$ cat config.mk
export PLATFORM = ihp-sg13g2
export DESIGN_NAME = mem_arbiter_flat
export DESIGN_NICKNAME = d
export VERILOG_FILES = /design/src/rtl/mem_arbiter_if.sv /design/src/rtl/mem_arbiter.sv /design/src/flat_wrapper.sv
export SDC_FILE = /design/constraint.sdc
export NUM_CORES = 1
export LEC_CHECK = 0
export BUFFER_PORTS_ARGS = -buffer_cell sg13g2_buf_2
export CORE_MARGIN = 20
export CORE_UTILIZATION = 40
export CTS_CLUSTER_SIZE = 5
export DETAILED_ROUTE_END_ITERATION = 16
export HOLD_SLACK_MARGIN = 0.15
export PLACE_DENSITY = 0.79
export SYNTH_ARGS = -nofsm -noshare
export SYNTH_HDL_FRONTEND = slang
export SYNTH_SLANG_ARGS = --single-unit
$ cat constraint.sdc
create_clock -name clk -period 0.9 [get_ports clk]
set_clock_uncertainty 0.2 [all_clocks]
set_input_delay 0.18 -clock clk [delete_from_list [all_inputs] [get_ports clk]]
set_output_delay 0.18 -clock clk [all_outputs]
set_load 0.02 [all_outputs]
$ cat src/rtl/mem_arbiter_if.sv
// mem_arbiter_if: bundle of the two master request ports and the memory port.
// slave  - the arbiter's view (takes requests, drives grants and memory strobes).
// master - the environment's view (masters plus memory).
interface mem_arbiter_if #(
  parameter int unsigned WIDTH = 32
);
  logic             m0_req_i;
  logic             m1_req_i;
  logic             m0_we_i;
  logic             m1_we_i;
  logic [WIDTH-1:0] m0_addr_i;
  logic [WIDTH-1:0] m1_addr_i;
  logic [WIDTH-1:0] m0_wdata_i;
  logic [WIDTH-1:0] m1_wdata_i;
  logic             m1_lock_i;
  logic             m0_gnt_o;
  logic             m1_gnt_o;
  logic             m0_rvalid_o;
  logic             m1_rvalid_o;
  logic [WIDTH-1:0] m0_rdata_o;
  logic [WIDTH-1:0] m1_rdata_o;
  logic             memread_o;
  logic             memwrite_o;
  logic [WIDTH-1:0] memaddr_o;
  logic [WIDTH-1:0] memwdata_o;
  logic [WIDTH-1:0] memrdata_i;

  modport slave (
    input  m0_req_i, m1_req_i, m0_we_i, m1_we_i, m0_addr_i, m1_addr_i,
    input  m0_wdata_i, m1_wdata_i, m1_lock_i, memrdata_i,
    output m0_gnt_o, m1_gnt_o, m0_rvalid_o, m1_rvalid_o, m0_rdata_o, m1_rdata_o,
    output memread_o, memwrite_o, memaddr_o, memwdata_o
  );

  modport master (
    output m0_req_i, m1_req_i, m0_we_i, m1_we_i, m0_addr_i, m1_addr_i,
    output m0_wdata_i, m1_wdata_i, m1_lock_i, memrdata_i,
    input  m0_gnt_o, m1_gnt_o, m0_rvalid_o, m1_rvalid_o, m0_rdata_o, m1_rdata_o,
    input  memread_o, memwrite_o, memaddr_o, memwdata_o
  );
endinterface

$ cat src/rtl/mem_arbiter.sv
// mem_arbiter: two-master arbiter in front of a single-port synchronous memory.
// Master 0 is the core, master 1 a DMA/blitter that may lock the bus for bursts of
// up to MAX_BURST transfers, after which the core gets precedence.
// Optional feature: define MEM_ARB_RR_EN to resolve simultaneous requests round-robin;
// without it master 0 wins every tie and no last-served pointer exists.
module mem_arbiter #(
  parameter int unsigned WIDTH     = 32,
  parameter int unsigned MAX_BURST = 8
) (
  input logic          clk,
  input logic          rst,
  mem_arbiter_if.slave io_bus
);

  localparam logic [7:0] BurstMax = 8'(MAX_BURST);

  typedef enum logic [1:0] {StIdle, StOwn0, StOwn1} state_e;

  state_e           r_state;
  state_e           w_state_next;
  logic [7:0]       r_burst;
  logic [7:0]       w_burst_next;
  logic [7:0]       w_burst_inc;
  logic             w_gnt0;
  logic             w_gnt1;
  logic             w_tie_m0;
  logic             r_rvalid0;
  logic             r_rvalid1;
  logic [WIDTH-1:0] r_rdata0;
  logic [WIDTH-1:0] r_rdata1;

  // A grant is simply "owner is still requesting"; a dropped request is a cancel.
  assign w_gnt0 = (r_state == StOwn0) & io_bus.m0_req_i;
  assign w_gnt1 = (r_state == StOwn1) & io_bus.m1_req_i;

`ifdef MEM_ARB_RR_EN
  logic r_last;  // 1 = master 1 served most recently
  logic w_last;

  // The grant of this cycle already counts as "last served" for the next decision.
  assign w_last   = w_gnt0 ? 1'b0 : (w_gnt1 ? 1'b1 : r_last);
  assign w_tie_m0 = w_last;

  // Last-served pointer, reset so master 0 wins the first tie
  always_ff @(posedge clk or negedge rst) begin
    if (!rst) r_last <= 1'b1;
    else      r_last <= w_last;
  end
`else
  assign w_tie_m0 = 1'b1;
`endif

  // Ownership register and burst counter
  always_ff @(posedge clk or negedge rst) begin
    if (!rst) begin
      r_state <= StIdle;
      r_burst <= '0;
    end else begin
      r_state <= w_state_next;
      r_burst <= w_burst_next;
    end
  end

  // Next owner: arbitrate every cycle unless a locked burst is still below its limit
  always_comb begin
    w_burst_inc  = r_burst + 8'd1;
    w_burst_next = '0;
    if (io_bus.m0_req_i && (!io_bus.m1_req_i || w_tie_m0)) begin
      w_state_next = StOwn0;
    end else if (io_bus.m1_req_i) begin
      w_state_next = StOwn1;
    end else begin
      w_state_next = StIdle;
    end
    if (w_gnt1 && io_bus.m1_lock_i) begin
      if (w_burst_inc != BurstMax) begin
        w_state_next = StOwn1;
        w_burst_next = w_burst_inc;
      end else begin
        // Burst limit: core first if it is waiting; m1 is known to be requesting
        w_state_next = io_bus.m0_req_i ? StOwn0 : StOwn1;
      end
    end
  end

  // Memory strobes and bus mux from the granted master, all zero otherwise
  always_comb begin
    io_bus.memread_o  = 1'b0;
    io_bus.memwrite_o = 1'b0;
    io_bus.memaddr_o  = '0;
    io_bus.memwdata_o = '0;
    if (w_gnt0) begin
      io_bus.memread_o  = ~io_bus.m0_we_i;
      io_bus.memwrite_o = io_bus.m0_we_i;
      io_bus.memaddr_o  = io_bus.m0_addr_i;
      io_bus.memwdata_o = io_bus.m0_wdata_i;
    end else if (w_gnt1) begin
      io_bus.memread_o  = ~io_bus.m1_we_i;
      io_bus.memwrite_o = io_bus.m1_we_i;
      io_bus.memaddr_o  = io_bus.m1_addr_i;
      io_bus.memwdata_o = io_bus.m1_wdata_i;
    end
  end

  // Read response tracking; the held copy keeps rdata stable between responses
  always_ff @(posedge clk or negedge rst) begin
    if (!rst) begin
      r_rvalid0 <= 1'b0;
      r_rvalid1 <= 1'b0;
      r_rdata0  <= '0;
      r_rdata1  <= '0;
    end else begin
      r_rvalid0 <= w_gnt0 & ~io_bus.m0_we_i;
      r_rvalid1 <= w_gnt1 & ~io_bus.m1_we_i;
      if (r_rvalid0) r_rdata0 <= io_bus.memrdata_i;
      if (r_rvalid1) r_rdata1 <= io_bus.memrdata_i;
    end
  end

  assign io_bus.m0_gnt_o    = w_gnt0;
  assign io_bus.m1_gnt_o    = w_gnt1;
  assign io_bus.m0_rvalid_o = r_rvalid0;
  assign io_bus.m1_rvalid_o = r_rvalid1;
  // Memory data arrives in the rvalid cycle itself, so it is passed through then
  assign io_bus.m0_rdata_o  = r_rvalid0 ? io_bus.memrdata_i : r_rdata0;
  assign io_bus.m1_rdata_o  = r_rvalid1 ? io_bus.memrdata_i : r_rdata1;

endmodule
$ cat src/flat_wrapper.sv
// flat-port wrapper written by rule: the top's interface ports become plain ports
module mem_arbiter_flat 
#(
  parameter int unsigned WIDTH     = 32,
  parameter int unsigned MAX_BURST = 8
)
  (clk, rst, io_bus_m0_req_i, io_bus_m1_req_i, io_bus_m0_we_i, io_bus_m1_we_i, io_bus_m0_addr_i, io_bus_m1_addr_i, io_bus_m0_wdata_i, io_bus_m1_wdata_i, io_bus_m1_lock_i, io_bus_memrdata_i, io_bus_m0_gnt_o, io_bus_m1_gnt_o, io_bus_m0_rvalid_o, io_bus_m1_rvalid_o, io_bus_m0_rdata_o, io_bus_m1_rdata_o, io_bus_memread_o, io_bus_memwrite_o, io_bus_memaddr_o, io_bus_memwdata_o);
  mem_arbiter_if #(.WIDTH(WIDTH)) io_bus_i ();
  input logic clk;
  input logic rst;
  input wire logic [$bits(io_bus_i.m0_req_i)-1:0] io_bus_m0_req_i;
  input wire logic [$bits(io_bus_i.m1_req_i)-1:0] io_bus_m1_req_i;
  input wire logic [$bits(io_bus_i.m0_we_i)-1:0] io_bus_m0_we_i;
  input wire logic [$bits(io_bus_i.m1_we_i)-1:0] io_bus_m1_we_i;
  input wire logic [$bits(io_bus_i.m0_addr_i)-1:0] io_bus_m0_addr_i;
  input wire logic [$bits(io_bus_i.m1_addr_i)-1:0] io_bus_m1_addr_i;
  input wire logic [$bits(io_bus_i.m0_wdata_i)-1:0] io_bus_m0_wdata_i;
  input wire logic [$bits(io_bus_i.m1_wdata_i)-1:0] io_bus_m1_wdata_i;
  input wire logic [$bits(io_bus_i.m1_lock_i)-1:0] io_bus_m1_lock_i;
  input wire logic [$bits(io_bus_i.memrdata_i)-1:0] io_bus_memrdata_i;
  output wire logic [$bits(io_bus_i.m0_gnt_o)-1:0] io_bus_m0_gnt_o;
  output wire logic [$bits(io_bus_i.m1_gnt_o)-1:0] io_bus_m1_gnt_o;
  output wire logic [$bits(io_bus_i.m0_rvalid_o)-1:0] io_bus_m0_rvalid_o;
  output wire logic [$bits(io_bus_i.m1_rvalid_o)-1:0] io_bus_m1_rvalid_o;
  output wire logic [$bits(io_bus_i.m0_rdata_o)-1:0] io_bus_m0_rdata_o;
  output wire logic [$bits(io_bus_i.m1_rdata_o)-1:0] io_bus_m1_rdata_o;
  output wire logic [$bits(io_bus_i.memread_o)-1:0] io_bus_memread_o;
  output wire logic [$bits(io_bus_i.memwrite_o)-1:0] io_bus_memwrite_o;
  output wire logic [$bits(io_bus_i.memaddr_o)-1:0] io_bus_memaddr_o;
  output wire logic [$bits(io_bus_i.memwdata_o)-1:0] io_bus_memwdata_o;
  assign io_bus_i.m0_req_i = io_bus_m0_req_i;
  assign io_bus_i.m1_req_i = io_bus_m1_req_i;
  assign io_bus_i.m0_we_i = io_bus_m0_we_i;
  assign io_bus_i.m1_we_i = io_bus_m1_we_i;
  assign io_bus_i.m0_addr_i = io_bus_m0_addr_i;
  assign io_bus_i.m1_addr_i = io_bus_m1_addr_i;
  assign io_bus_i.m0_wdata_i = io_bus_m0_wdata_i;
  assign io_bus_i.m1_wdata_i = io_bus_m1_wdata_i;
  assign io_bus_i.m1_lock_i = io_bus_m1_lock_i;
  assign io_bus_i.memrdata_i = io_bus_memrdata_i;
  assign io_bus_m0_gnt_o = io_bus_i.m0_gnt_o;
  assign io_bus_m1_gnt_o = io_bus_i.m1_gnt_o;
  assign io_bus_m0_rvalid_o = io_bus_i.m0_rvalid_o;
  assign io_bus_m1_rvalid_o = io_bus_i.m1_rvalid_o;
  assign io_bus_m0_rdata_o = io_bus_i.m0_rdata_o;
  assign io_bus_m1_rdata_o = io_bus_i.m1_rdata_o;
  assign io_bus_memread_o = io_bus_i.memread_o;
  assign io_bus_memwrite_o = io_bus_i.memwrite_o;
  assign io_bus_memaddr_o = io_bus_i.memaddr_o;
  assign io_bus_memwdata_o = io_bus_i.memwdata_o;
  mem_arbiter #(.WIDTH(WIDTH), .MAX_BURST(MAX_BURST)) u_core (.clk(clk), .rst(rst), .io_bus(io_bus_i));
endmodule
Word level (Yosys, flattened, before mapping)
Cells that the tools add are included.
{"block": "totals", "register_bits": 76, "out_inout_bits": 134, "memories": 0, "latch_bits": 0, "mem_bits_ro": 0, "in_bits": 167, "mem_bits_rw": 0, "elab_cells": 34}
{"block": "classes", "n_mul": 0, "mux": 17, "addsub": 1, "bitwise": 6, "shift": 0, "reduce_logical": 1, "div": 0, "eq_ne": 3, "magnitude_cmp": 0}
{"op": "two-way mux 32 bit", "n": 6}
{"op": "two-way mux 8 bit", "n": 2}
{"op": "two-way mux 2 bit", "n": 5}
{"op": "adder 8 x 1 -> 8 bit (second input constant)", "n": 1}
{"op": "!= test 8 x 4 -> 1 bit (second input constant)", "n": 1}
{"op": "bitwise AND 1 bit", "n": 4}
{"op": "two-way mux 1 bit", "n": 4}
{"op": "equality test 2 x 1 -> 1 bit (second input constant)", "n": 1}
{"op": "equality test 2 bit (second input constant)", "n": 1}
{"op": "inverter 1 bit", "n": 2}
{"op": "logical AND 1 bit", "n": 1}

Depth between registers and ports, before layout
Gate-level depths: netlist (run 1).
{"block": "logic_depth", "word_depth": 4, "ltp_mapped": 6, "mapped_depth_nobuf": 3}

Worst setup path after synthesis (run 1)
No wires, ideal clock.
{"block": "synth_timing", "kind": "reg2out", "from": "register u_core.r_rvalid0 (netlist: u_core.io_bus.m0_rvalid_o)", "to": "output port io_bus_m0_rdata_o[10]", "n_path_buf": 2, "path_stages_with_launch": 4, "arrival_time_ns": 0.745, "t_required_ns": 0.520, "path_slack_ns": -0.225, "path_cell_list": "dfrbpq_1 -> buf_1 -> buf_2 -> mux2_1"}
{"block": "synth_between", "elab_chain_cells": 1}
{"item": "from (decl)", "line_no": "mem_arbiter.sv:27", "text": "logic r_rvalid0;"}
{"item": "from (signal assigned)", "line_no": "mem_arbiter.sv:113", "text": "r_rvalid0 <= w_gnt0 & ~io_bus.m0_we_i;"}
{"item": "two-way mux 32 bit", "line_no": "mem_arbiter.sv:125", "text": "assign io_bus.m0_rdata_o = r_rvalid0 ? io_bus.memrdata_i : r_rdata0;"}
{"item": "to (decl)", "line_no": "flat_wrapper.sv:25", "text": "output wire logic [$bits(io_bus_i.m0_rdata_o)-1:0] io_bus_m0_rdata_o;"}
No other way between the ends.

Final worst setup path (run 1)
{"block": "layout_timing", "from": "register u_core.r_state[1]", "to": "output port io_bus_memwdata_o[1]"}
{"block": "layout_between", "elab_chain_cells": 4, "elab_cells_between_ends": 6, "cone_classes": "2 x eq/ne; 2 x mux; 2 x bitwise"}
{"item": "from (decl)", "line_no": "mem_arbiter.sv:19", "text": "state_e r_state;"}
{"item": "from (signal assigned)", "line_no": "mem_arbiter.sv:56", "text": "r_state <= StIdle;"}
{"item": "from (signal assigned)", "line_no": "mem_arbiter.sv:59", "text": "r_state <= w_state_next;"}
{"item": "equality test 2 bit", "line_no": "mem_arbiter.sv:34", "text": "assign w_gnt1 = (r_state == StOwn1) & io_bus.m1_req_i;"}
{"item": "bitwise AND 1 bit", "line_no": "mem_arbiter.sv:34"}
{"item": "two-way mux 32 bit", "line_no": "mem_arbiter.sv:97", "text": "end else if (w_gnt1) begin"}
{"item": "two-way mux 32 bit (*)", "line_no": "mem_arbiter.sv:92", "text": "if (w_gnt0) begin"}
{"item": "to (decl)", "line_no": "flat_wrapper.sv:30", "text": "output wire logic [$bits(io_bus_i.memwdata_o)-1:0] io_bus_memwdata_o;"}
Every way passes the cells marked *; elsewhere a longest branch is shown, timed or not.

==> results of run 1 <==
per-stage QoR:
| stage | area [um2] | setup slack, ns | cells | power (uW) |
|---|---|---|---|---|
| 2_1_floorplan | 7770 | -0.154 | 402 | 6810 |
| 3_3_place_gp | 10900 | -0.337 | 783 | 8010 |
| 3_5_place_dp | 10900 | -0.371 | 783 | 8090 |
| 4_1_cts | 13900 | -0.646 | 841 | 11800 |
| 5_1_grt | 14500 | -0.791 | 845 | 12700 |
| 6_report | 14500 | -0.724 | 845 | 12400 |
timing repair:
item	4_1_cts	5_1_grt
endpoints found under the setup margin	201	276
cloned	0	0
setup buffers	62	40
resized for setup	205	100
hold buffers	3	1
endpoints found under the hold margin	152	152
pin swaps	11	8
registers in the layout (all words and copies together) (netlist names):
name and flops:
u_core.r_burst 8, u_core.r_rdata1 32, u_core.io_bus.m1_rvalid_o 1, u_core.r_state 2, u_core.r_rdata0 32, u_core.io_bus.m0_rvalid_o 1
cell usage in the layout, fill, tap and decap left out, drive strengths merged:
| cell | Yosys | final |
|---|---|---|
| nor3 | 1 | 1 |
| buf | 26 | 462 |
| o21ai | 3 | 3 |
| or4 | 1 | 1 |
| dlygate4sd3 | 0 | 3 |
| xor2 | 3 | 3 |
| dfrbpq | 76 | 76 |
| nor4 | 1 | 1 |
| or3 | 3 | 3 |
| nand2 | 2 | 2 |
| nor2 | 73 | 73 |
| nand3b | 2 | 2 |
| a221oi | 1 | 1 |
| nand4 | 2 | 2 |
| nand3 | 2 | 2 |
| xnor2 | 1 | 1 |
| mux2 | 64 | 64 |
| a21oi | 3 | 3 |
| inv | 70 | 74 |
| or2 | 2 | 2 |
| a21o | 66 | 66 |
power groups by stage:
stage               logic (uW)  registers (uW)  clock network [uW]
finish                    4360            5560                2500
global route              4520            5580                2630
CTS                       3830            5520                2430
detailed placement        2520            5570                   0
global placement          2470            5540                   0
floorplan                 1300            5510                   0
per-layer routing:
| layer | up-vias | routed length (um) | share of wire (%) | GRT usage, % |
|---|---|---|---|---|
| Metal2 | 2456 | 16100 | 46 | 33.2 |
| Metal3 | 394 | 15000 | 43 | 20.6 |
| Metal5 | - | 182 | 0.52 | 0 |
| Metal1 | 2230 | - | - | - |
| Metal4 | 20 | 3410 | 9.8 | 0.940 |
final cells by class:
class,count,area (um2),share of cell area (%)
multi-input cells,230,3140,21.6
clock buffers,28,472,3.25
flip-flops and latches,76,3730,25.7
repair buffers,437,6770,46.6
clock inverters,4,21.8,0.150
inverters,70,396,2.72
worst reg2reg max path: stages (launching register included):
cell	delay [ns]
dfrbpq_1	0.18
nand3b_1	0.14
buf_1	0.11
or2_2	0.17
a221oi_1	0.16
worst max path at each step:
stage / start / endpoint / slack (ns) / cells past startpoint
floorplan: u_core.r_state[0] / io_bus_memaddr_o[22] / -0.15 / 4
global placement: io_bus_m0_req_i / io_bus_memwdata_o[1] / -0.34 / 7
detailed placement: io_bus_m0_req_i / io_bus_memwdata_o[18] / -0.37 / 7
CTS: u_core.r_state[0] / io_bus_memaddr_o[6] / -0.65 / 6
global route: u_core.r_state[1] / io_bus_memwdata_o[1] / -0.79 / 7
finish: u_core.r_state[1] / io_bus_memwdata_o[1] / -0.72 / 7
kinds of logic (layout without fill, tap and decap cells):
logic type | count (synthesis) | count (layout) | synth area share [%]
AO/OA/AOI/OAI | 73 | 73 | 12.5
buffers and inverters | 96 | 539 | 10.0
AND/OR/NAND/NOR | 89 | 89 | 9.62
flip-flops | 76 | 76 | 51.2
XOR/XNOR | 4 | 4 | 0.798
multiplexers | 64 | 64 | 16.0
==> run metrics, run 1 <==
status finished with violations; violated checks negative hold slack, max-fanout violations, negative setup slack; maxcap violations 0; Initial Utilization 42.1%; dominant cell type by area after synthesis dfrbpq_1; crit path buf inv count 4; CTS Sinks 76; most frequent cell after synthesis dfrbpq_1; min-delay src io_bus_m1_we_i; Remaining Overflow, GRT 0; routability cong. 0.708; HPWL after detailed placement 20.3 mm; input/output buffers 300; r2r startpoint u_core.r_state[0]; pins over their fanout limit 1; fill count 454; fin. max-slew vios 0; Commonest cells post-synth dfrbpq_1 (76), nor2_1 (73), inv_1 (69); Crit path max-delay family buffers and inverters; DIE AREA 30600 um2; worst-margin pin slew 0.196 ns; initial antenna violation count 0; top cells by area, synth dfrbpq_1 (51%), mux2_1 (16%), a21o_1 (12%); htree depth 4; first-pass GRT wire length 43.5 mm; Mapped Area 7280 um2; final number of hold-violating endpoints 74; P_int 9530 uW; leakage 0.408 uW; worst-skew pair later-pin latency 0.33 ns; Rows 34; count of different cell masters after synthesis 24; vias in the first global route 4962; Setup crit start kind flop; Largest stage delay, worst path 0.19 ns; Setup Viol. Count Final 269; Core Footprint 17300 um2; top-area cell type share of the netlist area 51.2%; Clock Tree Buf Depth 2; Layout Utilization 84.1%; min Tclk post-route 1.62 ns; Mapped Nets 569; Top Ports 301; Worst Path Required 0.52 ns; Inserted Clock Buffers 17; ANT nets after route 0; dominant synthesized flop cell dfrbpq_1; Post-Syn Instances 402; Vias/cell 6.04; drt pass-1 iters 5; Crit. End Element output pin; Comb pwr share 35.1%; Crit Path Max Fanout 6; net switching power 2890 uW; Reg clk slew, reported paths 0.04 ns; Final Cycle Share 180%; via count 5100; die width 175 um; Reg2Reg Setup Slack -0.20 ns; area grow syn2layout 99.7%; CP Cell Sequence nand3b_1, buf_4, buf_8, buf_8, nor2_1, a21o_1, buf_8; number of inserted diodes 0; Worst Hold End u_core.io_bus.m1_rvalid_o; Crit Reg-Reg Endpoint u_core.r_state[1]; PnR worst setup slack -0.724 ns; Die Ht 175 um; worst reg-to-reg path cell count 4; CTS Root Cell buf_4; Worst path most repeated cell buf_8; RSZ-0062 raised after global routing yes; share of layout cells above drive strength 1 63.1%; FMAX 616 MHz; DRT iter0 DRCs 518; GRT Total Usage 13.3%; synthesized flop and latch total 76; number of synthesis warnings 1; crit path kind flop to output pin; Fin Hold WS -0.158 ns; Crit-path slowest cell dfrbpq_2; register area share after synthesis 51.2%; final WL 34.7 mm; Min-Delay Path Class input pin to flop; Hold Path Depth 3; PD cells 855 nW/um2; CTS tree built; WP data arrival 1.24 ns; slew margin rel. 92.2%; switching share of total power 23.3%; largest net degree at the start of global routing 17; Avg Cell Area, Syn 18.1 um2; clock power share 20.1%; Seq pwr share 44.8%; Setup TNS -88.34 ns; Max VDD drop 10500 uV; wire length per cell 41.0 um; Final #Nets 999; Residual DRC 0; # Taps 0
Power figures use the tool's default switching activity.
==> run 2, diff against run 1 <==
Settings changed: CORE_MARGIN 20 to unset, PLACE_DENSITY 0.79 to 0.83.
==> run 2 against run 1 <==
Compared with the run above:
- the flow still finishes with violations (negative hold slack, max-fanout violations, negative setup slack)
- via count shrank 2.5%
- die area is 5.6% lower
- maximum frequency decreased by 4.9%
- clock-buffer cell count is the same
- utilization rose by 0.58 points
- sequential share of layout area decreased by 0.89 points
- clock power about the same
- cell count is 1.8% higher
- sequential power about the same
- first-iteration DRC count shrank 34%
- total power is 1.3% lower
==> run metrics, run 2 (synthesis results as in run 1) <==
fill count 478; Final Cell Area 15100 um2; Residual DRC 0; CTS Sinks 76; crit path buf inv count 5; first-pass GRT wire length 38.7 mm; drt pass-1 iters 5; violated checks negative hold slack, max-fanout violations, negative setup slack; status finished with violations; initial antenna violation count 0; crit path kind flop to output pin; input/output buffers 300; FMAX 585 MHz; Post-Place Cells 784; footprint of the multi-input gates 3140 um2; Post-Layout Cell Count 860; WP data arrival 1.33 ns; Setup Viol. Count Final 275; Max VDD drop 21800 uV; commonest non-fill, non-tap cell in the layout buf_2; Final #Nets 1014; final WL 32.4 mm; wire length per cell 37.7 um; area taken by flip-flops and latches 3730 um2; pins over their fanout limit 1; Crit path max-delay family buffers and inverters; Initial Utilization 40.9%; share of layout cells above drive strength 1 62.2%; # Taps 0; DIE AREA 28900 um2; Remaining Overflow, GRT 0; CTS tree built; placed inst area 11100 um2; Core Footprint 17800 um2; Vias/cell 5.78; DRT iter0 DRCs 340; Crit. End Element output pin; GRT Total Usage 12.6%; Worst Path Required 0.52 ns; final number of hold-violating endpoints 64; routability cong. 0.772; die width 170 um; number of inserted diodes 0; maxcap violations 0; PD cells 813 nW/um2; Clock Tree Buf Depth 2; Setup TNS -93.62 ns; PnR worst setup slack -0.808 ns; HPWL after detailed placement 20.2 mm; Inserted Clock Buffers 17; area grow syn2layout 107%; Die Ht 170 um; vias in the first global route 4819; Top Registers u_core.r_rdata0 (32), u_core.r_rdata1 (32), u_core.r_burst (8); Top Ports 301; Crit Path Max Fanout 6; worst-skew pair later-pin latency 0.33 ns; htree depth 4; via count 4971; min Tclk post-route 1.71 ns; Rows 35; Reg clk slew, reported paths 0.04 ns; CP Cell Sequence nand3b_1, inv_2, buf_2, buf_8, buf_1, a21o_1, buf_2; Fin Hold WS -0.149 ns; Final Cycle Share 190%; slew margin rel. 90.5%; Largest stage delay, worst path 0.20 ns; fin. max-slew vios 0; Min-Delay Path Class input pin to flop; Crit-path slowest cell nand3b_1; largest net degree at the start of global routing 17; RSZ-0062 raised after global routing yes; ANT nets after route 0; Setup crit start kind flop; Worst path most repeated cell buf_2; worst-margin pin slew 0.239 ns; leakage 0.418 uW; CTS Root Cell buf_4; commonest non-fill, non-tap cells in the layout buf_2 (204), buf_8 (183), inv_1 (72)
[run 2: cell types whose count changed in the layout (fill, tap and decap cells not counted), moves of 2 or more]
| cell | before | now |
|---|---|---|
| nor2_2 | 53 | 45 |
| buf_16 | 15 | 23 |
| buf_2 | 215 | 204 |
| buf_1 | 53 | 63 |
| a21oi_2 | 1 | 3 |
| a21oi_1 | 2 | 0 |
| nor2_1 | 20 | 28 |
| buf_8 | 174 | 183 |
[run 2: report_power, final]
group / switching (uW) / total (uW) / internal [uW]
combinational: 1640 / 4230 / 2590
clock: 984 / 2470 / 1490
sequential: 148 / 5550 / 5400
total: 2770 / 12300 / 9490
[run 2: per-layer routing]
| layer | routed length, um | track usage [%] |
|---|---|---|
| Metal2 | 16100 | 31.1 |
| Metal3 | 14200 | 20.1 |
| Metal5 | 11 | 0 |
| Metal4 | 2100 | 0.585 |
[run 2: cell type report]
cell class                      instances  area share [%]
Clock inverter                          4           0.145
Inverter                               70            2.63
Sequential cell                        76            24.8
Multi-Input combinational cell        230            20.8
Clock buffer                           28            3.13
Timing Repair Buffer                  452            48.5
[run 2: final timing paths]
check / end / slack [ns] / startpoint / cells after the start
max: io_bus_memwdata_o[29] / -0.81 / u_core.r_state[0] / 7
min: u_core.io_bus.m0_rvalid_o / -0.15 / io_bus_m0_we_i / 3
max reg2reg: u_core.r_state[1] / -0.28 / u_core.r_state[0] / 3
min reg2reg: u_core.r_burst[5] / 0.14 / u_core.r_burst[5] / 2
max in group asynchronous: u_core.r_rdata0[8] / -0.13 / rst / 4
min in group asynchronous: u_core.r_rdata1[2] / 0.38 / rst / 2
[run 2: stage by stage]
stage	total power, uW	setup WS (ns)	utilization (%)
after global placement	7980	-0.364	62.5
after floorplan	6810	-0.154	-
final	12300	-0.808	84.7
after global routing	12600	-0.883	84.7
after detailed placement	8060	-0.512	62.5
after CTS	11700	-0.690	76.7
[run 2: worst min-delay path, delay by kind of cell]
| kind | cells | cell delay (ns) |
|---|---|---|
| AND/OR/NAND/NOR | 1 | 0.04 |
| buffers and inverters | 2 | 0.12 |
[run 2: timing repair]
action	CTS	global route
endpoints found under the hold margin	152	152
gates cloned	0	0
setup buffers	44	31
gates resized for setup	147	148
setup endpoints to repair	190	272
pin swaps	9	15
hold buffers	3	1
==> run 3, diff against run 2 <==
Settings changed: CTS_BUF_LIST set to sg13g2_buf_4 sg13g2_buf_8 sg13g2_buf_16.
==> run 3 against run 2 <==
Compared with the run above:
- hold slack got worse by 0.13 ns
- the flow still finishes with violations (negative hold slack, max-fanout violations, negative setup slack)
- critical endpoint is now io_bus_memwdata_o[23]
- wire length increased by 3.8%
- total power increased by 12%
- flip-flop and latch count unchanged
- global-route usage increased by 0.24 points
- highest routed layer unchanged
- maximum frequency decreased by 4.8%
- sequential share of layout area decreased by 0.36 points
- critical path type unchanged
- register-to-register slack improved by 0.10 ns
- non-clock buffer count increased by 4
==> run metrics, run 3 (synthesis results as in run 1) <==
status finished with violations; violated checks negative hold slack, max-fanout violations, negative setup slack; Crit. End Element output pin; Setup crit start kind flop; Worst Path Required 0.52 ns; Final Cycle Share 199%; Inserted Clock Buffers 17; WP data arrival 1.41 ns; input/output buffers 300; Top Ports 301; Setup Viol. Count Final 197; htree depth 4; Final #Nets 1018; slew margin rel. 87.2%; CTS Sinks 76; Pwr Total 13800 uW; RSZ-0062 raised after global routing yes; worst-margin pin slew 0.321 ns; commonest non-fill, non-tap cell in the layout buf_2; Rows 35; final number of hold-violating endpoints 66; Crit path max-delay family buffers and inverters; GRT Total Usage 12.9%; leakage 0.415 uW; Worst Hold End u_core.io_bus.m0_rvalid_o; crit path kind flop to output pin; Remaining Overflow, GRT 0; initial antenna violation count 0; FMAX 558 MHz; PnR worst setup slack -0.894 ns; Initial Utilization 40.9%; Top Registers u_core.r_rdata0 (32), u_core.r_rdata1 (32), u_core.r_burst (8); vias in the first global route 4944; min-delay src io_bus_m0_we_i; PD cells 901 nW/um2; crit path buf inv count 4; # Taps 0; wire length per cell 38.9 um; final WL 33.6 mm; Post-Place Cells 784; via count 5051; Die Ht 170 um; fill count 434; DR top layer Metal5; die width 170 um; maxcap violations 0; Crit Reg-Reg Endpoint u_core.r_state[1]; Crit Path Max Fanout 6; Post-Layout Cell Count 864; Core Footprint 17800 um2; area grow syn2layout 110%; Max VDD drop 17200 uV; Reg2Reg Setup Slack -0.18 ns; Crit-path slowest cell dfrbpq_2; first-pass GRT wire length 39.8 mm; Vias/cell 5.85; r2r startpoint u_core.r_state[0]; ANT nets after route 0; drt pass-1 iters 5; largest net degree at the start of global routing 17; share of layout cells above drive strength 1 61.2%; Largest stage delay, worst path 0.19 ns; routability cong. 0.772; HPWL after detailed placement 20.2 mm; Clock Tree Buf Depth 2; pins over their fanout limit 1; DRT iter0 DRCs 469; min Tclk post-route 1.79 ns; Min-Delay Path Class input pin to flop; Metal4 wire length 2.84 mm; CP Cell Sequence nand3b_1, buf_8, buf_8, buf_8, nor2_1, a21o_1, buf_2; Residual DRC 0; fin. max-slew vios 0; Post-CTS Hold Buffers 4; Metal2 Wirelength 16.2 mm; number of inserted diodes 0; Reg clk slew, reported paths 0.04 ns; Worst path most repeated cell buf_8; Setup Slack @ Placement -0.512 ns; DIE AREA 28900 um2; Metal3 Routed Length 14.5 mm; Layout Utilization 86.0%; Hold Path Depth 3; worst reg-to-reg path cell count 3; commonest non-fill, non-tap cells in the layout buf_2 (207), buf_8 (158), inv_1 (83); CTS tree built; CTS Root Cell buf_4; Fin Hold WS -0.275 ns; worst-skew pair later-pin latency 0.45 ns
## run 3: cell types whose count changed in the layout (fill, tap and decap cells not counted), sizes merged
| cell | previous run | this run |
|---|---|---|
| inv | 74 | 85 |
| buf | 477 | 469 |
| dlygate4sd3 | 3 | 4 |
## run 3: metal layers
layer / global-route usage [%] / up-vias
Metal4: 0.680 / 12
Metal1: - / 2276
Metal2: 31.4 / 2414
Metal5: 0 / -
Metal3: 20.6 / 349
## run 3: tightest hold or removal path, delay by kind of cell
kind          cells  cell delay (ns)
simple gates      1             0.04
buf+inv           2             0.12
## run 3: area by class of cell
| class | instances | area [um2] | share of cell area [%] |
|---|---|---|---|
| Clock inverter | 15 | 81.6 | 0.534 |
| Clock buffer | 17 | 740 | 4.84 |
| Sequential cell | 76 | 3730 | 24.4 |
| Multi-Input combinational cell | 230 | 3130 | 20.5 |
| Inverter | 70 | 396 | 2.59 |
| Timing Repair Buffer | 456 | 7210 | 47.1 |
## run 3: repair_timing
action                     4_1_cts  5_1_grt
hold endpoints to repair       152       67
setup buffers                   44       33
setup endpoints to repair      190      205
cloned                           0        0
pin swaps                        9        6
gates resized for setup        149      137
## run 3: power by group
part           switching (uW)  internal, uW  total, uW
clock network            1210          2760       3970
logic                    1660          2590       4250
registers                 155          5400       5550
## run 3: metrics by stage
stage          instance area [um2]  setup TNS (ns)
4_1_cts                      13900          -96.00
2_1_floorplan                 7770          -14.35
6_report                     15300          -99.02
3_5_place_dp                 11100          -38.12
5_1_grt                      15300         -108.65
3_3_place_gp                 11100          -34.71
## run 3: worst max path at each step
stage	from	endpoint	slack, ns	cells after the start
after global placement	io_bus_m1_req_i	io_bus_memaddr_o[15]	-0.36	7
final	u_core.r_state[1]	io_bus_memwdata_o[23]	-0.89	7
after CTS	u_core.r_state[0]	io_bus_memwdata_o[14]	-0.81	6
after floorplan	u_core.r_state[0]	io_bus_memaddr_o[22]	-0.15	4
after global routing	u_core.r_state[1]	io_bus_memwdata_o[23]	-0.96	7
after detailed placement	io_bus_m1_req_i	io_bus_memaddr_o[26]	-0.51	8
